<file path="src/rtl/fetch_pkg.sv">
// Shared types and default widths for the instruction-fetch stage.
package fetch_pkg;

   localparam int PC_W_DEF    = 8;
   localparam int INSTR_W_DEF = 16;
   localparam int DEPTH_DEF   = 4;

   typedef struct packed {
      logic [PC_W_DEF-1:0]    pc;
      logic [INSTR_W_DEF-1:0] instr;
   } fetch_entry_t;

endpackage

</file>
<file path="src/rtl/fetch_fifo.sv">
// Small synchronous FIFO of fetched {pc, instr} pairs; clear wins over push and pop.
module fetch_fifo
   import fetch_pkg::*;
#(
   parameter int DEPTH = DEPTH_DEF
) (
   input  logic                     clk,
   input  logic                     reset,
   input  logic                     push,
   input  logic                     pop,
   input  logic                     clear,
   input  fetch_entry_t             wdata,
   output fetch_entry_t             rdata,
   output logic [$clog2(DEPTH):0]   count,
   output logic                     full,
   output logic                     empty
);

   localparam int AW = $clog2(DEPTH);
   localparam int CW = AW + 1;

   fetch_entry_t      mem [DEPTH];
   logic [AW-1:0]     wr_ptr;
   logic [AW-1:0]     rd_ptr;
   logic              do_push;
   logic              do_pop;

   assign full    = (count == CW'(DEPTH));
   assign empty   = (count == '0);
   assign do_pop  = pop & ~empty;
   assign do_push = push & (~full | do_pop);
   assign rdata   = mem[rd_ptr];

   // NOTE: sequential state uses non-blocking assignments so every register samples pre-edge values.
   always_ff @(posedge clk or posedge reset) begin
      if (reset) begin
         wr_ptr <= '0;
         rd_ptr <= '0;
         count  <= '0;
      end else if (clear) begin
         wr_ptr <= '0;
         rd_ptr <= '0;
         count  <= '0;
      end else begin
         if (do_push) wr_ptr <= wr_ptr + 1'b1;
         if (do_pop)  rd_ptr <= rd_ptr + 1'b1;
         unique case ({do_push, do_pop})
            2'b10:   count <= count + 1'b1;
            2'b01:   count <= count - 1'b1;
            default: ;
         endcase
      end
   end

   // NOTE: storage is deliberately not reset; count alone decides which entries are valid.
   always_ff @(posedge clk) begin
      if (do_push && !clear) mem[wr_ptr] <= wdata;
   end

endmodule

</file>
<file path="src/rtl/fetch_stage.sv">
// Fetch stage: issues pc_in to memory, queues returned {pc, instr} for decode,
// and drives the PC load port for execute redirects and for replaying dropped responses.
module fetch_stage
   import fetch_pkg::*;
#(
   parameter int PC_W    = PC_W_DEF,
   parameter int INSTR_W = INSTR_W_DEF,
   parameter int DEPTH   = DEPTH_DEF
) (
   input  logic               clk,
   input  logic               reset,
   input  logic [PC_W-1:0]    pc_in,
   output logic               jump_enable,
   output logic [PC_W-1:0]    jump_address,
   output logic [PC_W-1:0]    imem_addr,
   input  logic [INSTR_W-1:0] imem_rdata,
   input  logic               redirect_valid,
   input  logic [PC_W-1:0]    redirect_addr,
   output logic               id_valid,
   input  logic               id_ready,
   output logic [INSTR_W-1:0] id_instr,
   output logic [PC_W-1:0]    id_pc
);

   logic                    resp_valid_q;
   logic [PC_W-1:0]         resp_pc_q;
   logic                    pop;
   logic                    can_enq;
   logic                    push;
   logic                    replay;
   logic [$clog2(DEPTH):0]  count;
   logic                    full;
   logic                    empty;
   fetch_entry_t            push_entry;
   fetch_entry_t            head;

   assign imem_addr  = pc_in;
   assign id_valid   = (count != '0);
   assign pop        = ~empty & id_ready;
   assign can_enq    = ~full | pop;
   assign push       = resp_valid_q & can_enq & ~redirect_valid;
   assign replay     = resp_valid_q & ~can_enq & ~redirect_valid;
   assign push_entry = '{pc: resp_pc_q, instr: imem_rdata};

   assign id_pc    = id_valid ? head.pc    : '0;
   assign id_instr = id_valid ? head.instr : '0;

   // Redirect outranks replay; a replayed response is dropped and re-fetched by the PC.
   // NOTE: outputs get defaults before any branch so no path leaves them unassigned (no latch).
   always_comb begin
      jump_enable  = 1'b0;
      jump_address = '0;
      if (redirect_valid) begin
         jump_enable  = 1'b1;
         jump_address = redirect_addr;
      end else if (replay) begin
         jump_enable  = 1'b1;
         jump_address = resp_pc_q;
      end
   end

   // Whenever the PC is being loaded this cycle, the word issued now is wrong-path.
   always_ff @(posedge clk or posedge reset) begin
      if (reset) begin
         resp_valid_q <= 1'b0;
         resp_pc_q    <= '0;
      end else begin
         resp_valid_q <= ~jump_enable;
         resp_pc_q    <= pc_in;
      end
   end

   fetch_fifo #(
      .DEPTH (DEPTH)
   ) u_fifo (
      .clk   (clk),
      .reset (reset),
      .push  (push),
      .pop   (pop),
      .clear (redirect_valid),
      .wdata (push_entry),
      .rdata (head),
      .count (count),
      .full  (full),
      .empty (empty)
   );

endmodule

</file>
<file path="config.mk">
export PLATFORM = ihp-sg13g2
export DESIGN_NAME = fetch_stage
export DESIGN_NICKNAME = d
export VERILOG_FILES = /design/src/rtl/fetch_pkg.sv /design/src/rtl/fetch_fifo.sv /design/src/rtl/fetch_stage.sv
export SDC_FILE = /design/constraint.sdc
export NUM_CORES = 1
export LEC_CHECK = 0
export ABC_AREA = 1
export BUFFER_PORTS_ARGS = -buffer_cell sg13g2_buf_4
export CAP_MARGIN = 20
export CORE_MARGIN = 22
export CORE_UTILIZATION = 40
export CTS_BUF_LIST = sg13g2_buf_4 sg13g2_buf_8
export DETAILED_ROUTE_END_ITERATION = 16
export GPL_ROUTABILITY_DRIVEN = 0
export PLACE_DENSITY_LB_ADDON = 0.15
export SLEW_MARGIN = 20
export SYNTH_ARGS = -nofsm -noshare
export SYNTH_HDL_FRONTEND = slang
export SYNTH_SLANG_ARGS = --single-unit
</file>
<file path="constraint.sdc">
create_clock -name clk -period 3.8 [get_ports clk]
set_clock_uncertainty 0.15 [all_clocks]
set_input_delay 1.14 -clock clk [delete_from_list [all_inputs] [get_ports clk]]
set_output_delay 1.14 -clock clk [all_outputs]
set_load 0.005 [all_outputs]
</file>
<file path="ihp-sg13g2_excerpts/config.mk">
# Excerpt of ihp-sg13g2/config.mk
# The design's config.mk overrides what is set with ?=.
export DONT_USE_CELLS += \
sg13g2_lgcp_1 \
sg13g2_sighold \
sg13g2_slgcp_1 \
sg13g2_dfrbp_2
export MIN_ROUTING_LAYER    ?= Metal2
export MAX_ROUTING_LAYER    ?= Metal5
</file>
<file path="ihp-sg13g2_excerpts/tech.lef">
# Excerpt of ihp-sg13g2/lef/sg13g2_tech.lef
LAYER Metal1
  TYPE ROUTING ;
  DIRECTION HORIZONTAL ;
  PITCH 0.42 ;
  WIDTH 0.16 ;
END Metal1
LAYER Metal2
  TYPE ROUTING ;
  DIRECTION VERTICAL ;
  PITCH 0.48 ;
  WIDTH 0.20 ;
END Metal2
LAYER Metal3
  TYPE ROUTING ;
  DIRECTION HORIZONTAL ;
  PITCH 0.42 ;
  WIDTH 0.20 ;
END Metal3
LAYER Metal4
  TYPE ROUTING ;
  DIRECTION VERTICAL ;
  PITCH 0.48 ;
  WIDTH 0.20 ;
END Metal4
LAYER Metal5
  TYPE ROUTING ;
  DIRECTION HORIZONTAL ;
  PITCH 0.42 ;
  WIDTH 0.20 ;
END Metal5
# Excerpt of ihp-sg13g2/lef/sg13g2_stdcell.lef
SITE CoreSite
  CLASS CORE ;
  SIZE 0.48 BY 3.78 ;
END CoreSite
</file>
<file path="ihp-sg13g2_excerpts/setRC.tcl">
# Excerpt of ihp-sg13g2/setRC.tcl
# Resistance in kohm and capacitance in pF, per um of wire. Final timing uses extracted values instead.
set_layer_rc -layer Metal2 -resistance 2.53519E-03 -capacitance 1.69121E-04
set_layer_rc -layer Metal3 -resistance 1.54329E-03 -capacitance 1.82832E-04
set_layer_rc -layer Metal4 -resistance 6.31424E-04 -capacitance 1.66454E-04
set_layer_rc -layer Metal5 -resistance 6.84051E-04 -capacitance 8.57431E-05
set_wire_rc -signal -resistance 2.07259E-03 -capacitance 1.73072E-04
set_wire_rc -clock -resistance 2.48603E-03 -capacitance 1.44812E-04
</file>
<file path="ihp-sg13g2_excerpts/cells.lib">
/* An excerpt, not the whole library; the values are those that the flow read. It holds, for a
   selection of cell families, the type with the most total area after synthesis of run 1. Some
   cells of the worst setup path after synthesis of run 1 are included. Delay tables are given for
   some arcs of that path. Everything else is left out. */
/* ihp-sg13g2/lib/sg13g2_stdcell_typ_1p20V_25C.lib */
library (sg13g2_stdcell_typ_1p20V_25C) {
  delay_model : table_lookup;
  capacitive_load_unit (1,pf);
  leakage_power_unit : "1pW";
  time_unit : "1ns";
  voltage_unit : "1V";
  nom_temperature : 25;
  nom_voltage : 1.2;
  operating_conditions (sg13g2_stdcell_typ_1p20V_25C) {
    process : 1;
    temperature : 25;
    voltage : 1.2;
  }
  lu_table_template (TIMING_DELAY_7x7ds1) {
    variable_1 : input_net_transition;
    variable_2 : total_output_net_capacitance;
  }
  cell (sg13g2_buf_4) {
    area : 14.5152;
    pin (X) {
      direction : "output";
      function : "A";
      max_capacitance : 1.2;
      timing () {
        related_pin : "A";
        timing_sense : positive_unate;
        timing_type : combinational;
        cell_fall (TIMING_DELAY_7x7ds1) {
          index_1 ("0.0186, 0.0966, 0.174, 0.3294, 0.6408, 1.263, 2.5074");
          index_2 ("0.001, 0.0936, 0.156, 0.2592, 0.432, 0.72, 1.2");
          values ( \
            "0.0624446, 0.126646, 0.162059, 0.219971, 0.3164, 0.47678, 0.744084", \
            "0.0998451, 0.165055, 0.200625, 0.258456, 0.354944, 0.515315, 0.782426", \
            "0.124525, 0.191821, 0.227359, 0.285247, 0.381483, 0.541902, 0.809068", \
            "0.159644, 0.231784, 0.267445, 0.325087, 0.421314, 0.581694, 0.848629", \
            "0.206049, 0.287523, 0.324136, 0.381138, 0.476863, 0.636349, 0.903047", \
            "0.260422, 0.356317, 0.393672, 0.451581, 0.546171, 0.704788, 0.970741", \
            "0.316414, 0.433542, 0.476436, 0.536923, 0.632485, 0.792146, 1.05667" \
          );
        }
      }
    }
    pin (A) {
      direction : "input";
      capacitance : 0.00370215;
      rise_capacitance : 0.0038592;
      fall_capacitance : 0.00354511;
    }
  }
  cell (sg13g2_dfrbpq_1) {
    area : 48.9888;
    cell_leakage_power : 510.516;
    pin (Q) {
      direction : "output";
      function : "IQ";
      max_capacitance : 0.3;
    }
    pin (CLK) {
      direction : "input";
      capacitance : 0.00276968;
      rise_capacitance : 0.00296935;
      fall_capacitance : 0.00253673;
    }
    pin (D) {
      direction : "input";
      capacitance : 0.00141962;
      rise_capacitance : 0.00140953;
      fall_capacitance : 0.00142972;
    }
    pin (RESET_B) {
      direction : "input";
      capacitance : 0.00508666;
      rise_capacitance : 0.00509659;
      fall_capacitance : 0.00507838;
    }
    ff (IQ,IQN) {
      clear : "RESET_B'";
      clocked_on : "CLK";
      next_state : "D";
    }
  }
  cell (sg13g2_inv_4) {
    area : 10.8864;
    pin (Y) {
      direction : "output";
      function : "!(A)";
      max_capacitance : 1.2;
      timing () {
        related_pin : "A";
        timing_sense : negative_unate;
        timing_type : combinational;
        cell_rise (TIMING_DELAY_7x7ds1) {
          index_1 ("0.0186, 0.0966, 0.174, 0.3294, 0.6408, 1.263, 2.5074");
          index_2 ("0.001, 0.0936, 0.156, 0.2592, 0.432, 0.72, 1.2");
          values ( \
            "0.01671, 0.0844096, 0.127816, 0.19952, 0.319393, 0.519524, 0.852236", \
            "0.031066, 0.126824, 0.17191, 0.243966, 0.363921, 0.563875, 0.897199", \
            "0.0379709, 0.16034, 0.210845, 0.285806, 0.406411, 0.6062, 0.939507", \
            "0.0459545, 0.212193, 0.275806, 0.363018, 0.491678, 0.694287, 1.02737", \
            "0.0547583, 0.287164, 0.373185, 0.487323, 0.642389, 0.864387, 1.20605", \
            "0.0626853, 0.384039, 0.507319, 0.662527, 0.868879, 1.14411, 1.53181", \
            "0.0663318, 0.503964, 0.678712, 0.903827, 1.19042, 1.56368, 2.05668" \
          );
        }
      }
    }
    pin (A) {
      direction : "input";
      capacitance : 0.0112211;
      rise_capacitance : 0.0114223;
      fall_capacitance : 0.0110198;
    }
  }
  cell (sg13g2_nand2_1) {
    area : 7.2576;
    cell_leakage_power : 81.2456;
    pin (Y) {
      direction : "output";
      function : "!(A*B)";
      max_capacitance : 0.3;
    }
    pin (A) {
      direction : "input";
      capacitance : 0.00288593;
      rise_capacitance : 0.00292764;
      fall_capacitance : 0.00284422;
    }
    pin (B) {
      direction : "input";
      capacitance : 0.00297812;
      rise_capacitance : 0.00309603;
      fall_capacitance : 0.0028602;
    }
  }
  cell (sg13g2_o21ai_1) {
    area : 9.072;
    cell_leakage_power : 126.64;
    pin (Y) {
      direction : "output";
      function : "!((A1+A2)*B1)";
      max_capacitance : 0.3;
    }
    pin (A1) {
      direction : "input";
      capacitance : 0.00337155;
      rise_capacitance : 0.00346418;
      fall_capacitance : 0.00327892;
    }
    pin (A2) {
      direction : "input";
      capacitance : 0.0033406;
      rise_capacitance : 0.00352754;
      fall_capacitance : 0.00315366;
    }
    pin (B1) {
      direction : "input";
      capacitance : 0.00320963;
      rise_capacitance : 0.00329962;
      fall_capacitance : 0.00311964;
    }
  }
}
</file>
== Cells and area after synthesis of run 1, for the excerpt's cell types ==
Instances and area
  dfrbpq_1: number 112, area of all instances 5486.7 µm²
  o21ai_1: number 130, area of all instances 1179.4 µm²
  nand2_1: number 117, area of all instances 849.1 µm²
  buf_4: number 8, area of all instances 116.1 µm²
  inv_4: number 1, area of all instances 10.9 µm²
  other types (19): number 254, area of all instances 2137.4 µm²
  all cells: number 622, area of all instances 9779.6 µm²

== Cell delays on the worst setup path before layout of run 1 ==
Ideal clock, no wire load.
Launch
  path kind: input to output
  input arrival: 1.1400 ns
Arcs
  buf_4: pins A -> X, edges fall -> fall, input slew 0.0000 ns, load capacitance 0.0222 pF, arc delay 0.0682 ns, output arrival 1.2082 ns
  inv_4: pins A -> Y, edges fall -> rise, input slew 0.0313 ns, load capacitance 0.0181 pF, arc delay 0.0324 ns, output arrival 1.2406 ns
  nand4_1: pins C -> Y, edges rise -> fall, input slew 0.0282 ns, load capacitance 0.0022 pF, arc delay 0.0922 ns, output arrival 1.3328 ns
  buf_1: pins A -> X, edges fall -> fall, input slew 0.0744 ns, load capacitance 0.0280 pF, arc delay 0.1428 ns, output arrival 1.4755 ns
  inv_1: pins A -> Y, edges fall -> rise, input slew 0.0940 ns, load capacitance 0.0030 pF, arc delay 0.0469 ns, output arrival 1.5224 ns
  nor2_1: pins B -> Y, edges rise -> fall, input slew 0.0361 ns, load capacitance 0.0042 pF, arc delay 0.0350 ns, output arrival 1.5575 ns
  inv_1: pins A -> Y, edges fall -> rise, input slew 0.0280 ns, load capacitance 0.0050 pF, arc delay 0.0349 ns, output arrival 1.5923 ns
At the end point
  arrival: 1.5923 ns
  data required time: 2.5100 ns
  setup slack: 0.9176 ns

==> impl_metrics.tcl, run 1 <==
set metrics [dict create \
    grt_pass1_wl_microns 28300 \
    grt_pass1_vias 4569 \
    avgSynthCellArea_sq_um 15.7 \
    slowest_delay_ns 0.20 \
    clk_latency_ns 0.23 \
    crit_fanout 7 \
    cts_hold_buffers 0 \
    status "complete, but fails checks" \
    routed_wl_microns 18100 \
    period_share 0.854 \
    slew_viol_final 0 \
    setup_tns_ns 0 \
    finalHoldViolations 0 \
    relSlewSlack 0.868 \
    drive_above_1_share 0.124 \
    track_usage 0.0626 \
    num_io_pins 78 \
    final_nets 854 \
    avgViaCountPerCell 5.29 \
    clock_sinks 112 \
    portBuffers 77 \
    yosys.area_share.simple 0.178 \
    antenna_found_initial 0 \
    max_clock_freq_mhz 308 \
    vias 4319 \
    violations "max-fanout violations" \
    cts-buffers-inserted 17 \
    route.detailed.drc 0 \
    finalSetupViolations 0 \
    endpoint_kind "output port" \
    cts_setup_buffers 0 \
    rsz0062_at_grt "false" \
    synth.top_cell.area_share 0.561 \
    tapCellCount 0 \
    core.rowCount 41 \
    synth_seq_area_share 0.561 \
    clockBufferDepth 2 \
    dp.final_hpwl_microns 14400 \
    p_leak_nw 823 \
    drtIter0Drc 143 \
    ir_worst_vdd_mv 5.03 \
    max_cap_viol_count 0 \
    synthMuxAreaShare 0 \
    power.density_nw_per_um2 305 \
    antennaDiodeCount 0 \
    fill_cells 1450 \
    crit_top_cell "buf_4" \
    synthCells 622 \
    synth_comb_area_leader "compound AO/OA/AOI/OAI gates" \
    arrival_ns 1.95 \
    grt_max_degree 17 \
    start_util 0.405 \
    ant_nets 0 \
    ys_types 24 \
    cp-start-kind "primary input" \
    required_ns 2.51 \
    crit_slowest_cell "buf_1" \
    yosysTopAreaCell "dfrbpq_1" \
    die_y_microns 200 \
    overflow 0 \
    drt_first_pass_iters 6 \
    worst_pin_slew_ns 0.332 \
    htreeDepth 4 \
    cts_resized 0 \
    cts_tree "built" \
    synth-compound-area-share 0.178 \
    synthTopCellsByArea "dfrbpq_1, o21ai_1, nand2_1, nand2b_1, inv_1" \
    drv_fanout 1 \
    chipWidth_microns 200 \
    crit_chain "buf_4, nor2_1, nand4_1, buf_1, o21ai_1, buf_4" \
    critical_path_class "primary input to output port" \
    syn-cell-area_sq_um 9780 \
    yosysWarningCount 1 \
    finalCoreUtilization 0.494 \
    cts-root-buf "buf_8" \
    min_period_ns 3.24 \
    yosys_register_bits 112 \
    die_area_sq_um 40100 \
    core_area_sq_um 24200 \
    synth_xor_area_frac 0 \
    wl_per_cell_microns 22.2 \
    path_clk_slew_ns 0.03 \
    hold_path.class "flop to flop" \
    area_growth_pct 22.1 \
]
-- routing by layer --
| layer | up-vias | part of all wire | track usage | wire length [microns] |
|---|---|---|---|---|
| Metal4 | 2 | 0.0097 | 0 | 176 |
| Metal1 | 2393 | - | - | - |
| Metal3 | 44 | 0.46 | 0.107 | 8440 |
| Metal5 | - | 0.00028 | 0 | 5 |
| Metal2 | 1880 | 0.53 | 0.148 | 9530 |
-- cell type report --
| class | count | area [sq um] | share of cell area |
|---|---|---|---|
| sequential | 112 | 5490 | 0.460 |
| multi-input combinational | 396 | 3490 | 0.292 |
| timing repair buffer | 133 | 1520 | 0.128 |
| tie | 96 | 697 | 0.0584 |
| clock buffer | 17 | 401 | 0.0336 |
| inverter | 62 | 345 | 0.0289 |
-- per-stage QoR --
stage               hold slack, ns  power, mW  worst slack, ns  instance area, sq um  std cells
finish                       0.136       3.65            0.555                 11900        816
global route                 0.149       3.85            0.493                 11900        816
CTS                          0.138       3.69            0.565                 11900        816
detailed placement           0.127       3.09            0.570                 11500        799
global placement             0.125       3.06            0.584                 11500        799
floorplan                    0.116       2.68            0.918                 10500        717
-- power by group --
part | total, mW | switching, mW | internal [mW]
sequential | 2.18 | 0.108 | 2.07
clock | 0.592 | 0.266 | 0.326
combinational | 0.875 | 0.450 | 0.425
-- flip-flops by register name, summed over array words and instances (netlist names) --
| signal | count |
|---|---|
| u_fifo.mem | 96 |
| u_fifo.count | 3 |
| u_fifo.rd_ptr | 2 |
| resp_pc_q | 8 |
| u_fifo.wr_ptr | 2 |
| resp_valid_q | 1 |
-- Yosys cell counts, drive strengths merged --
cell type and count:
a21o 24, a21oi 28, buf 51, dfrbpq 112
inv 62, nand2 119, nand2b 48, nand3 31
nand3b 1, nand4 3, nor2 6, nor2b 1
nor3 5, o21ai 130, tiehi 1
-- path summary, 6_finish.rpt --
path,from,endpoint,slack (ns),cells after the start
setup / recovery,id_ready,jump_address[6],0.56,6
hold / removal,resp_pc_q[3]$_DFF_PP0_,u_fifo.mem[3][19]$_DFFE_PP_,0.14,2
setup reg to reg,u_fifo.count[2]$_DFFE_PP0P_,u_fifo.mem[0][3]$_DFFE_PP_,2.08,8
hold reg to reg,resp_pc_q[3]$_DFF_PP0_,u_fifo.mem[3][19]$_DFFE_PP_,0.14,2
max in group asynchronous,reset,resp_pc_q[0]$_DFF_PP0_,1.96,4
min in group asynchronous,reset,resp_pc_q[3]$_DFF_PP0_,1.08,2
-- kinds of logic after synthesis --
logic type             after synthesis
AO/OA/AOI/OAI                      182
buffers and inverters              113
AND/OR/NAND/NOR                    214
other                                1
flip-flops                         112
-- placed cells by master (no fill, tap or decap), drive strengths merged --
master	netlist	routed
dfrbpq	112	112
nor2	6	6
buf	51	150
nand2	119	119
tiehi	1	96
o21ai	130	130
nand3b	1	1
nand3	31	31
nand4	3	3
nor2b	1	1
nor3	5	5
nand2b	48	48
a21o	24	24
inv	62	62
a21oi	28	28
-- critical path: cells and delay by family --
kind / cells / cell delay (ns)
buf+inv: 3 / 0.39
compound gates: 1 / 0.13
simple gates: 2 / 0.29
No activity file was read; power rests on OpenSTA's default activity.
==> run 2: changes to the inputs <==
Settings changed: SYNTH_HIERARCHICAL set to 1.
==> run 2 against run 1 <==
- the flow still finishes with violations (max-fanout violations)
- hold slack better by 0.0041 ns
- clock-buffer cell count stayed put
- power is 20% lower
- sequential share of layout area rose by 0.39 points
- setup slack gained 0.18 ns
- combinational power fell by 59%
- cell area shrank 0.85%
- clock power up 1%
- critical path type unchanged
- largest cell class unchanged
- highest routed layer is now Metal4
==> impl_metrics.tcl, run 2 <==
set metrics [dict create \
    reg2reg_to "u_fifo/mem[2][3]$_DFFE_PP_" \
    drive_above_1_share 0.129 \
    tapCellCount 0 \
    drtIter0Drc 193 \
    antenna_found_initial 0 \
    synth_seq_area_share 0.565 \
    max_clock_freq_mhz 326 \
    min_path_cells 2 \
    yosys_register_bits 112 \
    route.detailed.drc 0 \
    core.rowCount 41 \
    placed_area_sq_um 11400 \
    relSlewSlack 0.853 \
    grt_pass1_vias 4653 \
    drt_first_pass_iters 4 \
    max_cap_viol_count 0 \
    switching_share 0.177 \
    ys_types 24 \
    track_usage 0.0627 \
    die_y_microns 200 \
    hold_path.class "flop to flop" \
    yosysWarningCount 4 \
    p_comb_frac 0.122 \
    dp.final_hpwl_microns 14200 \
    arrival_ns 1.78 \
    antennaDiodeCount 0 \
    power.density_nw_per_um2 247 \
    final_common_cell "nand2_1" \
    grt_pass1_wl_microns 28800 \
    cts_hold_buffers 0 \
    slew_viol_final 0 \
    final_nets 847 \
    finalSetupViolations 0 \
    syn-cell-area_sq_um 9720 \
    stdcell_area_sq_um 11800 \
    clock_sinks 112 \
    cts-root-buf "buf_8" \
    synthTopCellsByArea "dfrbpq_1, a21oi_1, nand2_1, o21ai_1, nor2_1" \
    cts-buffers-inserted 17 \
    rsz0062_at_grt "false" \
    largest_register_ffs 96 \
    yosysTopAreaCell "dfrbpq_1" \
    p_total_mw 2.92 \
    yosysMostFrequentCell "nand2_1" \
    status "complete, but fails checks" \
    pwr-share-seq 0.673 \
    avgSynthCellArea_sq_um 15.9 \
    area_growth_pct 21.8 \
    clk_latency_ns 0.23 \
    finalHoldViolations 0 \
    p_int_mw 2.40 \
    top_regs "u_fifo/mem: 96 flops, resp_pc_q: 8 flops, u_fifo/count: 3 flops" \
    violations "max-fanout violations" \
    core_area_sq_um 24100 \
    routed_wl_microns 18000 \
    holdCritStartpoint "u_fifo/mem[2][21]$_DFFE_PP_" \
    path_clk_slew_ns 0.03 \
    p_leak_nw 817 \
    grt_max_degree 17 \
    clockBufferDepth 2 \
    switchingPower_mw 0.518 \
    wl_metal4_microns 280 \
    min_period_ns 3.07 \
    critical_path_class "primary input to output port" \
    period_share 0.807 \
    cts_tree "built" \
    cp-start-kind "primary input" \
    avgViaCountPerCell 5.43 \
    drv_fanout 1 \
    portBuffers 77 \
    reg2reg_depth 13 \
    clockPowerShare 0.205 \
    wl_per_cell_microns 22.2 \
    fill_cells 1475 \
    cts_setup_buffers 0 \
    crit_fanout 8 \
    hold-worst-slack_ns 0.140 \
    ys.flop_type "dfrbpq_1" \
    chipWidth_microns 200 \
    cts_resized 0 \
    setup_tns_ns 0 \
    die_area_sq_um 39900 \
    ir_worst_vdd_mv 6.81 \
    htreeDepth 4 \
    final_cell_mix "nand2_1, dfrbpq_1, a21oi_1" \
    vias 4392 \
    worstReg2RegStart "u_fifo/count[1]$_DFFE_PP0P_" \
    required_ns 2.51 \
    endpoint_kind "output port" \
    num_io_pins 78 \
    overflow 0 \
    ff2ff_setup_slack_ns 1.78 \
    synthCells 610 \
    start_util 0.403 \
    ant_nets 0 \
    wl_metal2_microns 9390 \
    largest_register "u_fifo/mem" \
    netlist_top_cells_count "nand2_1, dfrbpq_1, a21oi_1" \
    synth.top_cell.area_share 0.565 \
    hold_end "u_fifo/mem[2][21]$_DFFE_PP_" \
    wl_metal3_microns 8330 \
    worst_pin_slew_ns 0.368 \
]
## run 2: cell count changes after synthesis, moves of 26 or more
| cell | previous run | this run |
|---|---|---|
| nor2_1 | 5 | 53 |
| a21oi_1 | 27 | 100 |
| o21ai_1 | 130 | 51 |
| nand2b_1 | 48 | 2 |
| nor2b_1 | 1 | 27 |
## run 2: power by group through the flow
stage | Sequential (mW) | Combinational (mW) | Clock, mW
2_1_floorplan | 1.96 | 0.245 | 0
3_3_place_gp | 1.98 | 0.349 | 0
3_5_place_dp | 1.98 | 0.359 | 0
4_1_cts | 1.97 | 0.361 | 0.617
5_1_grt | 1.98 | 0.407 | 0.655
6_report | 1.97 | 0.357 | 0.598
## run 2: logic make-up after synthesis
family / share of synthesized area
compound gates: 0.171
xor+xnor: 0.00299
flops: 0.565
other cells: 0.000747
simple gates: 0.184
buf+inv: 0.0771
## run 2: cell type report
class | count | area (sq um) | area share
inverters | 42 | 230 | 0.0195
clock buffers | 17 | 401 | 0.0339
flip-flops and latches | 112 | 5490 | 0.464
repair buffers | 135 | 1550 | 0.131
tie cells | 96 | 697 | 0.0589
multi-input cells | 407 | 3470 | 0.294
## run 2: how the worst max path moves through the flow
stage	slack (ns)	start	endpoint	cells after the start
after global routing	0.67	redirect_valid	jump_address[3]	6
after CTS	0.72	redirect_valid	jump_address[4]	6
after global placement	0.77	redirect_valid	jump_address[7]	6
after floorplan	1.03	redirect_valid	jump_address[0]	4
final	0.73	redirect_valid	jump_address[4]	6
after detailed placement	0.73	redirect_valid	jump_address[4]	6
## run 2: layer usage
layer   part of all wire  track usage  vias to the layer above
Metal1                 -            -                     2395
Metal2              0.52        0.149                     1941
Metal3              0.46        0.106                       56
Metal4             0.016            0                        0
Metal5                 0            0                        -
## run 2: through the flow
step                utilization  worst slack, ns  cells
floorplan                     -             1.03    705
global placement          0.474            0.769    792
detailed placement        0.474            0.726    792
CTS                       0.491            0.725    809
global route              0.491            0.673    809
finish                    0.491            0.733    809
## run 2: critical path: stages
cell and delay [ns]:
buf_4 0.07, buf_1 0.15, buf_1 0.19, nand2_1 0.08
nand2_1 0.05, buf_4 0.09
==> run 3: changes to the inputs <==
Clock period 3.8 ns to 3.2 ns, I/O delays scaled along.
==> run 3 against run 2 <==
- the run still ends with max-fanout violations unresolved
- hold slack worse by 0.0024 ns
- clock-buffer cell count is the same
- utilization is 0.17 points higher
- first-iteration DRC count shrank 20%
- critical path depth unchanged
- highest routed layer is now Metal5
==> impl_metrics.tcl, run 3 (same netlist as run 2, synthesis figures left out) <==
set metrics [dict create \
    cpLargestDelayFamily "buffers and inverters" \
    grt_max_degree 17 \
    core_area_sq_um 24100 \
    worstReg2RegStart "u_fifo/count[1]$_DFFE_PP0P_" \
    finalHoldViolations 0 \
    relSlewSlack 0.837 \
    final_common_cell "nand2_1" \
    routed_wl_microns 18200 \
    cts_tree "built" \
    clockBufferDepth 2 \
    clock_sinks 112 \
    p_comb_frac 0.123 \
    wl_per_cell_microns 22.4 \
    pwr-share-seq 0.673 \
    placed_area_sq_um 11500 \
    cts_setup_buffers 0 \
    cts_hold_buffers 0 \
    finalSetupViolations 0 \
    worst_pin_slew_ns 0.409 \
    tapCellCount 0 \
    drt_first_pass_iters 4 \
    num_io_pins 78 \
    largest_register "u_fifo/mem" \
    drtIter0Drc 155 \
    worst_slack_ns 0.459 \
    die_area_sq_um 39900 \
    hold_path.class "flop to flop" \
    stdcell_count 812 \
    final_cell_mix "nand2_1, dfrbpq_1, a21oi_1" \
    rsz0062_at_grt "false" \
    die_y_microns 200 \
    grt_pass1_vias 4643 \
    largest_register_ffs 96 \
    drv_fanout 1 \
    antenna_found_initial 0 \
    cts-root-buf "buf_8" \
    crit_buf_inv 4 \
    slew_viol_final 0 \
    ir_worst_vdd_mv 3.70 \
    path_clk_slew_ns 0.03 \
    p_total_mw 3.47 \
    core.rowCount 41 \
    avgViaCountPerCell 5.41 \
    crit_chain "buf_4, buf_1, buf_1, nand2_1, nand2_1, buf_4" \
    setup_tns_ns 0 \
    ant_nets 0 \
    finalCoreUtilization 0.493 \
    vias 4395 \
    area_growth_pct 22.2 \
    hold-worst-slack_ns 0.137 \
    route.detailed.drc 0 \
    period_share 0.856 \
    power.density_nw_per_um2 292 \
    track_usage 0.0638 \
    top_regs "u_fifo/mem: 96 flops, resp_pc_q: 8 flops, u_fifo/count: 3 flops" \
    stdcell_area_sq_um 11900 \
    max_cap_viol_count 0 \
    place_inst 795 \
    p_leak_nw 814 \
    start_util 0.403 \
    switching_share 0.177 \
    crit_fanout 8 \
    slowest_delay_ns 0.19 \
    place_ws_ns 0.451 \
    min_period_ns 2.74 \
    drive_above_1_share 0.137 \
    fill_cells 1470 \
    arrival_ns 1.63 \
    status "complete, but fails checks" \
    dp.final_hpwl_microns 14300 \
    holdCritStartpoint "u_fifo/mem[2][17]$_DFFE_PP_" \
    p_int_mw 2.85 \
    cp-start-kind "primary input" \
    crit_start "redirect_valid" \
    final_nets 850 \
    violations "max-fanout violations" \
    multiInputGateArea_sq_um 3470 \
    seqCellArea_sq_um 5490 \
    clockPowerShare 0.204 \
    required_ns 2.09 \
    portBuffers 77 \
    htreeDepth 4 \
    chipWidth_microns 200 \
    overflow 0 \
    crit_slowest_cell "buf_1" \
    endpoint_kind "output port" \
    max_clock_freq_mhz 365 \
    cts_resized 0 \
    cts-buffers-inserted 17 \
    critical_path_class "primary input to output port" \
    grt_pass1_wl_microns 29200 \
    antennaDiodeCount 0 \
    clk_latency_ns 0.24 \
    switchingPower_mw 0.613 \
]
-- run 3: cell types whose count changed in the layout (fill, tap and decap cells not counted) --
cell | previous run | this run
buf_1 | 56 | 52
buf_2 | 1 | 7
buf_4 | 78 | 79
-- run 3: per-layer routing --
layer	track usage	vias up	wire length (microns)
Metal1	-	2392	-
Metal3	0.108	53	8590
Metal5	0	-	3
Metal4	0.000225	2	210
Metal2	0.151	1948	9410
-- run 3: worst paths after layout --
check | cells past startpoint | slack, ns | endpoint
worst max register to register | 14 | 1.21 | u_fifo/mem[3][7]$_DFFE_PP_
worst min-delay path | 2 | 0.14 | u_fifo/mem[2][17]$_DFFE_PP_
worst min register to register | 2 | 0.14 | u_fifo/mem[2][17]$_DFFE_PP_
max in group asynchronous | 3 | 1.84 | resp_pc_q[2]$_DFF_PP0_
min in group asynchronous | 2 | 0.78 | resp_valid_q$_DFF_PP0_
worst max-delay path | 6 | 0.46 | jump_address[5]
-- run 3: worst reg2reg max path, delay by kind of cell (launching register included) --
kind,cells,stage delay [ns]
DFF,1,0.25
AOI/OAI and AO/OA,3,0.24
buffers and inverters,5,0.57
and+or+nand+nor,6,0.65
-- run 3: layout make-up --
cell class / count / share of cell area
clock buffer: 17 / 0.0338
timing repair buffer: 138 / 0.134
multi-input combinational: 407 / 0.293
sequential: 112 / 0.462
tie: 96 / 0.0587
inverter: 42 / 0.0194
-- run 3: power groups by stage --
stage / logic (mW) / registers (mW) / clock network, mW
after floorplan: 0.291 / 2.33 / 0
after global placement: 0.416 / 2.35 / 0
after detailed placement: 0.427 / 2.35 / 0
after CTS: 0.430 / 2.34 / 0.729
after global routing: 0.486 / 2.35 / 0.774
final: 0.425 / 2.33 / 0.707
